<file path="src/rtl/pong_pkg.sv">
// Shared types and constants for the pong frame drawing path.
package pong_pkg;

    // Frame sequencer states, in sequence order
    typedef enum logic [3:0] {
        S_IDLE,
        S_LATCH,
        S_E_LEFT,
        S_E_RIGHT,
        S_E_BALL,
        S_D_LEFT,
        S_D_RIGHT,
        S_D_BALL,
        S_DONE
    } state_t;

    localparam logic [2:0] COLOUR_BLACK = 3'b000;
    localparam logic [2:0] COLOUR_WHITE = 3'b111;

    localparam int SCR_W = 160;
    localparam int SCR_H = 120;

    function automatic int imax(input int a, input int b);
        return (a > b) ? a : b;
    endfunction

endpackage

</file>
<file path="src/rtl/rect_scanner.sv">
// Row-major rectangle walker: column offset fastest, then row. Wraps to the
// origin after the last pixel so back-to-back rectangles need no idle cycle.
module rect_scanner #(
    parameter int W  = 2,
    parameter int H  = 16,
    parameter int CW = $clog2(W + 1),
    parameter int RW = $clog2(H + 1)
) (
    input  logic          CLOCK_50,
    input  logic          resetn,
    input  logic          start,
    input  logic [CW-1:0] w,
    input  logic [RW-1:0] h,
    output logic [CW-1:0] col,
    output logic [RW-1:0] row,
    output logic          last
);

    logic row_end;

    assign row_end = (col == w - CW'(1));
    assign last    = row_end && (row == h - RW'(1));

    // Hold at origin while start is high, otherwise step one pixel per clock
    always_ff @(posedge CLOCK_50 or negedge resetn) begin
        if (!resetn) begin
            col <= '0;
            row <= '0;
        end else if (start) begin
            col <= '0;
            row <= '0;
        end else if (row_end) begin
            col <= '0;
            row <= last ? '0 : row + RW'(1);
        end else begin
            col <= col + CW'(1);
        end
    end

endmodule

</file>
<file path="src/rtl/pong_draw_sequencer.sv">
// Per-frame owner of the VGA plot port: erases the previous paddles and ball,
// then draws them at freshly latched positions, one pixel per clock.
module pong_draw_sequencer #(
    parameter int PADDLE_W = 2,
    parameter int PADDLE_H = 16,
    parameter int BALL_SZ  = 2,
    parameter int LEFT_X   = 0,
    parameter int RIGHT_X  = 118,
    parameter int SCR_W    = pong_pkg::SCR_W,
    parameter int SCR_H    = pong_pkg::SCR_H
) (
    input  logic       CLOCK_50,
    input  logic       resetn,
    input  logic       frame_tick,
    input  logic [6:0] left_y,
    input  logic [6:0] right_y,
    input  logic [7:0] ball_x,
    input  logic [6:0] ball_y,
    output logic [7:0] x,
    output logic [6:0] y,
    output logic [2:0] colour,
    output logic       plot,
    output logic       busy,
    output logic       done,
    output logic       overrun
);

    import pong_pkg::*;

    localparam int W_MAX = imax(PADDLE_W, BALL_SZ);
    localparam int H_MAX = imax(PADDLE_H, BALL_SZ);
    localparam int CW    = $clog2(W_MAX + 1);
    localparam int RW    = $clog2(H_MAX + 1);

    localparam logic [8:0] X_LIM = 9'(SCR_W);
    localparam logic [7:0] Y_LIM = 8'(SCR_H);
    localparam logic [7:0] LX    = 8'(LEFT_X);
    localparam logic [7:0] RX    = 8'(RIGHT_X);

    state_t state, state_nx;

    // Positions: nxt_* is this frame's target, cur_* is what is on screen
    logic [6:0] nxt_left, nxt_right, nxt_ball_y;
    logic [7:0] nxt_ball_x;
    logic [6:0] cur_left, cur_right, cur_ball_y;
    logic [7:0] cur_ball_x;
    logic       drawn;

    logic          scan_clr, active;
    logic [CW-1:0] col, rw;
    logic [RW-1:0] row, rh;
    logic          last;

    logic [7:0] base_x;
    logic [6:0] base_y;
    logic [2:0] pix_colour;
    logic [8:0] px;
    logic [7:0] py;
    logic       visible;

    rect_scanner #(.W(W_MAX), .H(H_MAX), .CW(CW), .RW(RW)) u_scan (
        .CLOCK_50 (CLOCK_50),
        .resetn   (resetn),
        .start    (scan_clr),
        .w        (rw),
        .h        (rh),
        .col      (col),
        .row      (row),
        .last     (last)
    );

    // State register
    always_ff @(posedge CLOCK_50 or negedge resetn) begin
        if (!resetn) state <= S_IDLE;
        else         state <= state_nx;
    end

    // Next-state: rectangle states advance on their last pixel
    always_comb begin
        state_nx = state;
        case (state)
            S_IDLE:    if (frame_tick) state_nx = S_LATCH;
            S_LATCH:   state_nx = drawn ? S_E_LEFT : S_D_LEFT;
            S_E_LEFT:  if (last) state_nx = S_E_RIGHT;
            S_E_RIGHT: if (last) state_nx = S_E_BALL;
            S_E_BALL:  if (last) state_nx = S_D_LEFT;
            S_D_LEFT:  if (last) state_nx = S_D_RIGHT;
            S_D_RIGHT: if (last) state_nx = S_D_BALL;
            S_D_BALL:  if (last) state_nx = S_DONE;
            S_DONE:    state_nx = S_IDLE;
            default:   state_nx = S_IDLE;
        endcase
    end

    // FSM outputs: status flags and scanner control
    always_comb begin
        busy     = (state != S_IDLE);
        done     = (state == S_DONE);
        active   = 1'b0;
        case (state)
            S_E_LEFT, S_E_RIGHT, S_E_BALL,
            S_D_LEFT, S_D_RIGHT, S_D_BALL: active = 1'b1;
            default:                       active = 1'b0;
        endcase
        scan_clr = !active;
    end

    // Pick the rectangle origin, size and colour for the current state
    always_comb begin
        base_x     = '0;
        base_y     = '0;
        rw         = CW'(PADDLE_W);
        rh         = RW'(PADDLE_H);
        pix_colour = COLOUR_BLACK;
        case (state)
            S_E_LEFT:  begin base_x = LX; base_y = cur_left; end
            S_E_RIGHT: begin base_x = RX; base_y = cur_right; end
            S_E_BALL:  begin
                base_x = cur_ball_x; base_y = cur_ball_y;
                rw = CW'(BALL_SZ); rh = RW'(BALL_SZ);
            end
            S_D_LEFT:  begin base_x = LX; base_y = nxt_left; pix_colour = COLOUR_WHITE; end
            S_D_RIGHT: begin base_x = RX; base_y = nxt_right; pix_colour = COLOUR_WHITE; end
            S_D_BALL:  begin
                base_x = nxt_ball_x; base_y = nxt_ball_y;
                rw = CW'(BALL_SZ); rh = RW'(BALL_SZ);
                pix_colour = COLOUR_WHITE;
            end
            default: ;
        endcase
    end

    // One extra bit on each axis so off-screen pixels never wrap back on
    assign px      = {1'b0, base_x} + 9'(col);
    assign py      = {1'b0, base_y} + 8'(row);
    assign visible = (px < X_LIM) && (py < Y_LIM);

    // Position latches: capture at LATCH, commit to on-screen copy at DONE
    always_ff @(posedge CLOCK_50 or negedge resetn) begin
        if (!resetn) begin
            nxt_left   <= '0;
            nxt_right  <= '0;
            nxt_ball_x <= '0;
            nxt_ball_y <= '0;
            cur_left   <= '0;
            cur_right  <= '0;
            cur_ball_x <= '0;
            cur_ball_y <= '0;
            drawn      <= 1'b0;
        end else if (state == S_LATCH) begin
            nxt_left   <= left_y;
            nxt_right  <= right_y;
            nxt_ball_x <= ball_x;
            nxt_ball_y <= ball_y;
        end else if (state == S_DONE) begin
            cur_left   <= nxt_left;
            cur_right  <= nxt_right;
            cur_ball_x <= nxt_ball_x;
            cur_ball_y <= nxt_ball_y;
            drawn      <= 1'b1;
        end
    end

    // Registered plot port and dropped-tick pulse
    always_ff @(posedge CLOCK_50 or negedge resetn) begin
        if (!resetn) begin
            x       <= '0;
            y       <= '0;
            colour  <= COLOUR_BLACK;
            plot    <= 1'b0;
            overrun <= 1'b0;
        end else begin
            x       <= px[7:0];
            y       <= py[6:0];
            colour  <= pix_colour;
            plot    <= active && visible;
            overrun <= frame_tick && (state != S_IDLE);
        end
    end

endmodule

</file>
<file path="config.mk">
export PLATFORM = ihp-sg13g2
export DESIGN_NAME = pong_draw_sequencer
export DESIGN_NICKNAME = d
export VERILOG_FILES = /design/src/rtl/pong_pkg.sv /design/src/rtl/rect_scanner.sv /design/src/rtl/pong_draw_sequencer.sv
export SDC_FILE = /design/constraint.sdc
export NUM_CORES = 1
export LEC_CHECK = 0
export BUFFER_PORTS_ARGS = -buffer_cell sg13g2_buf_4
export CAP_MARGIN = 20
export CORE_UTILIZATION = 52
export DETAILED_ROUTE_END_ITERATION = 10
export PLACE_DENSITY = 0.84
export SKIP_LAST_GASP = 1
export SLEW_MARGIN = 20
export SYNTH_ARGS = -nofsm -noshare
export SYNTH_HDL_FRONTEND = slang
export SYNTH_SLANG_ARGS = --single-unit
</file>
<file path="constraint.sdc">
create_clock -name CLOCK_50 -period 1.6 [get_ports CLOCK_50]
set_input_delay 0.08 -clock CLOCK_50 [delete_from_list [all_inputs] [get_ports CLOCK_50]]
set_output_delay 0.08 -clock CLOCK_50 [all_outputs]
set_load 0.02 [all_outputs]
</file>
==> flow_summary.yaml, run 1 <==
cts:
  numCtsBuffers: 17
  cts.clk_slew.worst_paths_ps: 30
  clk_path_buf_depth: 2
  htree_levels: 4
  cts_sinks: 88
  root_buffer: "buf_4"
  clk_latency_ps: 340
  cts_tree: "done"
sta:
  worst_slack_ps: -64.34
  final-setup-viol-count: 4
  drv_slew: 0
  clock-skew-final_ps: 6.425
  fanout_violations: 1
  worst_slew_pin_slew_ps: 261.2
  clock.fmax_mhz: 600.8
  grt_setup_unrepaired: "true"
  fin_crit_sh: 1.040
  min_period_ps: 1664
  finalSetupTns_ps: -209.9
  final_hold_viol_count: 0
  max_slew_margin: 0.8958
critical_path:
  cp_slowest_cell: "a221oi_1"
  cp-end-kind: "flip-flop"
  r2r_cells: 11
  r2r_end: "y[5]"
  reg2reg_setup_slack_ps: -60
  cp-start-kind: "flip-flop"
  cp.arrival_ps: 1880
  r2r-start: "state[2]"
  critical_path_class: "reg2reg"
  critical_path.max_stage_delay_ps: 240
  cp.required_ps: 1820
  cp_cell_sequence: "buf_8 > buf_1 > nor2b_1 > a22oi_1 > a221oi_1 > nand2b_1 > nand4_1 > buf_2 > nand3_1 > a21oi_2 > xnor2_1"
  crit_path_max_fanout: 7
drt:
  vias_per_cell: 6.304
  drc: 0
  antenna_left: 0
  dr.first_iter.drc_count: 300
  firstDrtPassIters: 4
  wire_per_inst_um: 27.80
  vias: 3442
  drt-total-wl_um: 15180
cells_and_area:
  final_cells: 546
  n_antenna_cell: 0
  nNetsFinal: 572
  n_fill_cell: 631
  reg_top3: "cur_ball_x x8, nxt_ball_x x8, x x8"
  fin_util: 0.6760
  area_growth_pct: 27.21
  drive_gt1_frac: 0.1996
place:
  post-dp-hpwl_um: 10880
  dp.cells: 479
  io_buffers: 53
  dp_slack_ps: -98.05
  globalplace.congestion: 0.4886
power_and_ir_drop:
  ir_worst_vdd_mv: 10.59
  power_uw: 4539
  power.density_nw_per_um2: 453.5
  power_leakage_uw: 0.3885
yosys:
  synth_area_um2: 7867
  synth-seq-cells: 88
  yosys_warnings: 1
  avgSynthCellArea_um2: 20.49
  synthCells: 384
  yosysSeqAreaShare: 0.5480
  synth_cell_type_count: 34
  synth_nets: 416
die:
  die-area_um2: 24960
  die_w_um: 158
  ios: 54
  start_util: 0.5314
  rows: 32
  taps: 0
  coreArea_um2: 14810
  die_h_um: 158
grt:
  grt_max_degree: 17
  grt_antenna_before_repair: 0
  grt_util_all_layers: 0.08334
  grt_pass1_wl_um: 23330
  grt_pass1_vias: 3506
  grt_overflow: 0
hold_path:
  worstHoldPathType: "in2async"
status:
  violations: "max-fanout violations, negative setup slack"
  outcome: "finished with violations"
run:
  max-cap-violations: 0
-- how the worst max path moves through the flow --
stage / start / endpoint / slack (ps)
after floorplan: state[0] / y[6] / 110
after global placement: state[2] / plot / -8
after detailed placement: state[2] / y[6] / -100
after CTS: state[1] / y[5] / 5
after global routing: state[2] / y[6] / -190
final: state[2] / y[5] / -60
-- layout make-up --
type	instances	area, µm²	area share
clock buffers	17	391.9	0.03916
flip-flops and latches	88	4316	0.4313
inverters	13	72.58	0.007252
repair buffers	165	1927	0.1925
multi-input cells	255	3257	0.3254
clock inverters	8	43.55	0.004351
-- through the flow --
| stage | area (µm²) | hold WS [ps] |
|---|---|---|
| after detailed placement | 8885 | 259.1 |
| after CTS | 9852 | 97.60 |
| after global routing | 10010 | 85.29 |
| final | 10010 | 109.8 |
| after global placement | 8885 | 252.6 |
| after floorplan | 7867 | 166.5 |
-- cell usage after synthesis --
master,number,share of area
and2_1,16,0.018
a21oi_1,14,0.016
nor2_2,2,0.0028
a21oi_2,1,0.0018
a21o_1,6,0.0097
a221oi_1,8,0.015
nand4_1,3,0.0042
nor3_2,2,0.0042
xnor2_1,17,0.031
nor2_1,25,0.023
nor4_1,1,0.0014
nor2b_1,5,0.0058
nand2_1,14,0.013
and3_1,1,0.0016
o21ai_1,22,0.025
mux4_1,1,0.0048
mux2_1,72,0.17
nor3_1,3,0.0035
dfrbpq_1,88,0.55
a22oi_1,8,0.011
nor2b_2,1,0.0016
buf_2,2,0.0023
inv_1,12,0.0083
nand3_1,13,0.015
buf_1,22,0.020
or2_1,2,0.0023
buf_8,3,0.0090
buf_16,1,0.0058
inv_2,1,0.00092
nand2b_1,6,0.0069
xor2_1,5,0.0092
or3_1,3,0.0048
nand3b_1,3,0.0048
and4_1,1,0.0018
-- layout by cell type, fill, tap and decap left out, types with 10 or more instances in the layout --
| master | count |
|---|---|
| buf_8 | 18 |
| inv_1 | 20 |
| dfrbpq_1 | 85 |
| nand3_1 | 13 |
| dlygate4sd3_1 | 30 |
| buf_1 | 67 |
| mux2_1 | 72 |
| and2_1 | 13 |
| o21ai_1 | 22 |
| xnor2_1 | 17 |
| buf_4 | 57 |
| buf_2 | 10 |
| nor2_1 | 25 |
| nand2_1 | 12 |
-- cell families after synthesis --
kind of cell,Yosys count,synth area share
simple gates,101,0.1151
xor+xnor,22,0.04059
buf+inv,41,0.04659
flops,88,0.5480
mux,73,0.1709
compound gates,59,0.07884
-- power by group --
part | switching (µW) | internal (µW)
registers | 24.5 | 2960
clock network | 551 | 769
logic | 94.2 | 143
total | 669 | 3870
-- per-layer routing --
metal | vias to the layer above | GRT usage | wire (µm)
Metal1 | 1727 | - | -
Metal2 | 1549 | 0.2211 | 8151
Metal3 | 163 | 0.1224 | 5942
Metal4 | 3 | 0.001104 | 1068
Metal5 | - | 0 | 18
-- critical path, delay by kind of cell, from the launching register on --
kind / cells / cell delay, ps
compound gates: 3 / 400
xor+xnor: 1 / 100
buf+inv: 3 / 310
flops: 1 / 230
simple gates: 4 / 500
-- what timing repair did --
item                       CTS  global route
hold endpoints to repair    30             0
resized for setup            7            18
pin swaps                    4            10
hold buffers                30             0
setup buffers                3             9
setup endpoints to repair    6            23
Note: power is estimated with default switching activity, not from simulation.
==> inputs of run 2 (changes only) <==
Settings changed: CORE_MARGIN from default to 22.
==> flow_summary.yaml, run 2 (synthesized netlist as in run 1, its figures left out) <==
drt:
  drt-total-wl_um: 14860
  dr.first_iter.drc_count: 260
  antenna_left: 0
  wire_per_inst_um: 26.88
  firstDrtPassIters: 4
  vias: 3383
  drc: 0
  vias_per_cell: 6.118
cts:
  clk_latency_ps: 340
  cts.clk_slew.worst_paths_ps: 40
  root_buffer: "buf_4"
  numCtsBuffers: 17
  cts_sinks: 88
  htree_levels: 4
  cts_tree: "done"
  clk_path_buf_depth: 2
grt:
  grt_antenna_before_repair: 0
  grt_max_degree: 17
  grt_overflow: 0
  grt_util_all_layers: 0.07220
  grt_pass1_vias: 3461
  grt_pass1_wl_um: 22940
die:
  die-area_um2: 27890
  die_h_um: 167
  rows: 32
  start_util: 0.5293
  ios: 54
  die_w_um: 167
  coreArea_um2: 14860
  taps: 0
sta:
  clock.fmax_mhz: 614.4
  fin_crit_sh: 1.017
  clock-skew-final_ps: 5.196
  final-setup-viol-count: 3
  drv_slew: 0
  grt_setup_unrepaired: "true"
  worst_slack_ps: -27.62
  worst_slew_pin_slew_ps: 335.0
  fanout_violations: 1
  final_hold_viol_count: 0
  max_slew_margin: 0.8664
  min_period_ps: 1628
power_and_ir_drop:
  switching_share: 0.1470
  power_uw: 4540
  pwr-share-comb: 0.052
  clockPowerShare: 0.291
  power_leakage_uw: 0.3940
  net-switching-power_uw: 667.5
  internal_power_uw: 3872
  ir_worst_vdd_mv: 5.041
  pwr-share-seq: 0.657
  power.density_nw_per_um2: 451.9
hold_path:
  worstHoldPathType: "reg2reg"
  min_path_cells: 1
  min_from: "u_scan.col[0]"
  hold_path_end: "u_scan.col[0]"
place:
  post-dp-hpwl_um: 11040
  dp.cells: 489
  globalplace.congestion: 0.5136
  dp_slack_ps: -96.51
  io_buffers: 53
critical_path:
  cp.required_ps: 1800
  cp-end-kind: "flip-flop"
  cp-start-kind: "flip-flop"
  r2r-start: "state[0]"
  r2r_end: "y[6]"
  crit_path_max_fanout: 4
  reg2reg_setup_slack_ps: -30
  critical_path_class: "reg2reg"
  r2r_cells: 11
  cp.arrival_ps: 1830
cells_and_area:
  n_antenna_cell: 0
  final_cells: 553
  sequential_cell_area_um2: 4316
  reg_top3: "cur_ball_x x8, nxt_ball_x x8, x x8"
  multiInputGateArea_um2: 3213
  n_fill_cell: 626
  final_common_cell: "dfrbpq_1"
  nNetsFinal: 579
  drive_gt1_frac: 0.1808
  area_growth_pct: 27.70
  final_cell_mix: "85 x dfrbpq_1, 73 x buf_1, 72 x mux2_1"
run:
  max-cap-violations: 0
status:
  violations: "max-fanout violations, negative setup slack"
  outcome: "finished with violations"
## run 2: cell count changes in the layout (fill, tap and decap cells not counted), sizes merged
cell         delta
dlygate4sd3     +1
buf             +6
## run 2: area by class of cell
type                            count  share of cell area
Clock inverter                      8            0.004334
Sequential cell                    88              0.4297
Multi-Input combinational cell    255              0.3198
Timing Repair Buffer              172              0.1996
Clock buffer                       17             0.03901
Inverter                           13            0.007585
## run 2: worst max-delay path, stage by stage (launching register included)
cell and delay (ps):
dfrbpq_2 210, buf_8 90, nand2b_1 120, nor2_2 110, nand2_1 90, a221oi_1 240, nand2b_1 140, nand4_1 110
buf_2 120, and2_2 100, o21ai_1 50, nand4_1 110
## run 2: per-layer routing
| layer | up-vias | track usage | wire [µm] |
|---|---|---|---|
| Metal1 | 1745 | - | - |
| Metal2 | 1531 | 0.1935 | 8152 |
| Metal3 | 107 | 0.1055 | 5979 |
| Metal4 | 0 | 0.0004850 | 730 |
| Metal5 | - | 0 | 0 |
## run 2: worst max-delay path by stage
stage | startpoint | slack (ps) | endpoint
final | state[0] | -30 | y[6]
after global routing | state[0] | -120 | y[6]
after CTS | state[0] | 0.1 | y[6]
after detailed placement | state[2] | -100 | plot
after global placement | state[2] | -20 | plot
after floorplan | state[0] | 110 | y[6]
## run 2: power by group through the flow
stage	clock network [µW]	registers, µW	logic, µW
2_1_floorplan	0	3010	60.3
4_1_cts	1330	2980	235
3_5_place_dp	0	3010	186
5_1_grt	1430	2990	255
6_report	1320	2980	238
3_3_place_gp	0	3010	179
## run 2: stage by stage
step                      area [µm²]  setup TNS (ps)  hold WS (ps)    util
after detailed placement        8956          -248.6         254.9  0.6025
after CTS                       9939               0         265.6  0.6687
final                          10050          -49.88         270.3  0.6759
after global placement          8956          -20.40         252.2  0.6025
after floorplan                 7867               0         166.5       -
after global routing           10050          -606.9         272.0  0.6759
## run 2: repair_timing
item                                    CTS  global route
pin swaps                                 4            12
endpoints found under the setup margin    8             9
resized for setup                         8            11
setup buffers                             3             5
hold endpoints to repair                 33             0
hold buffers                             31             0
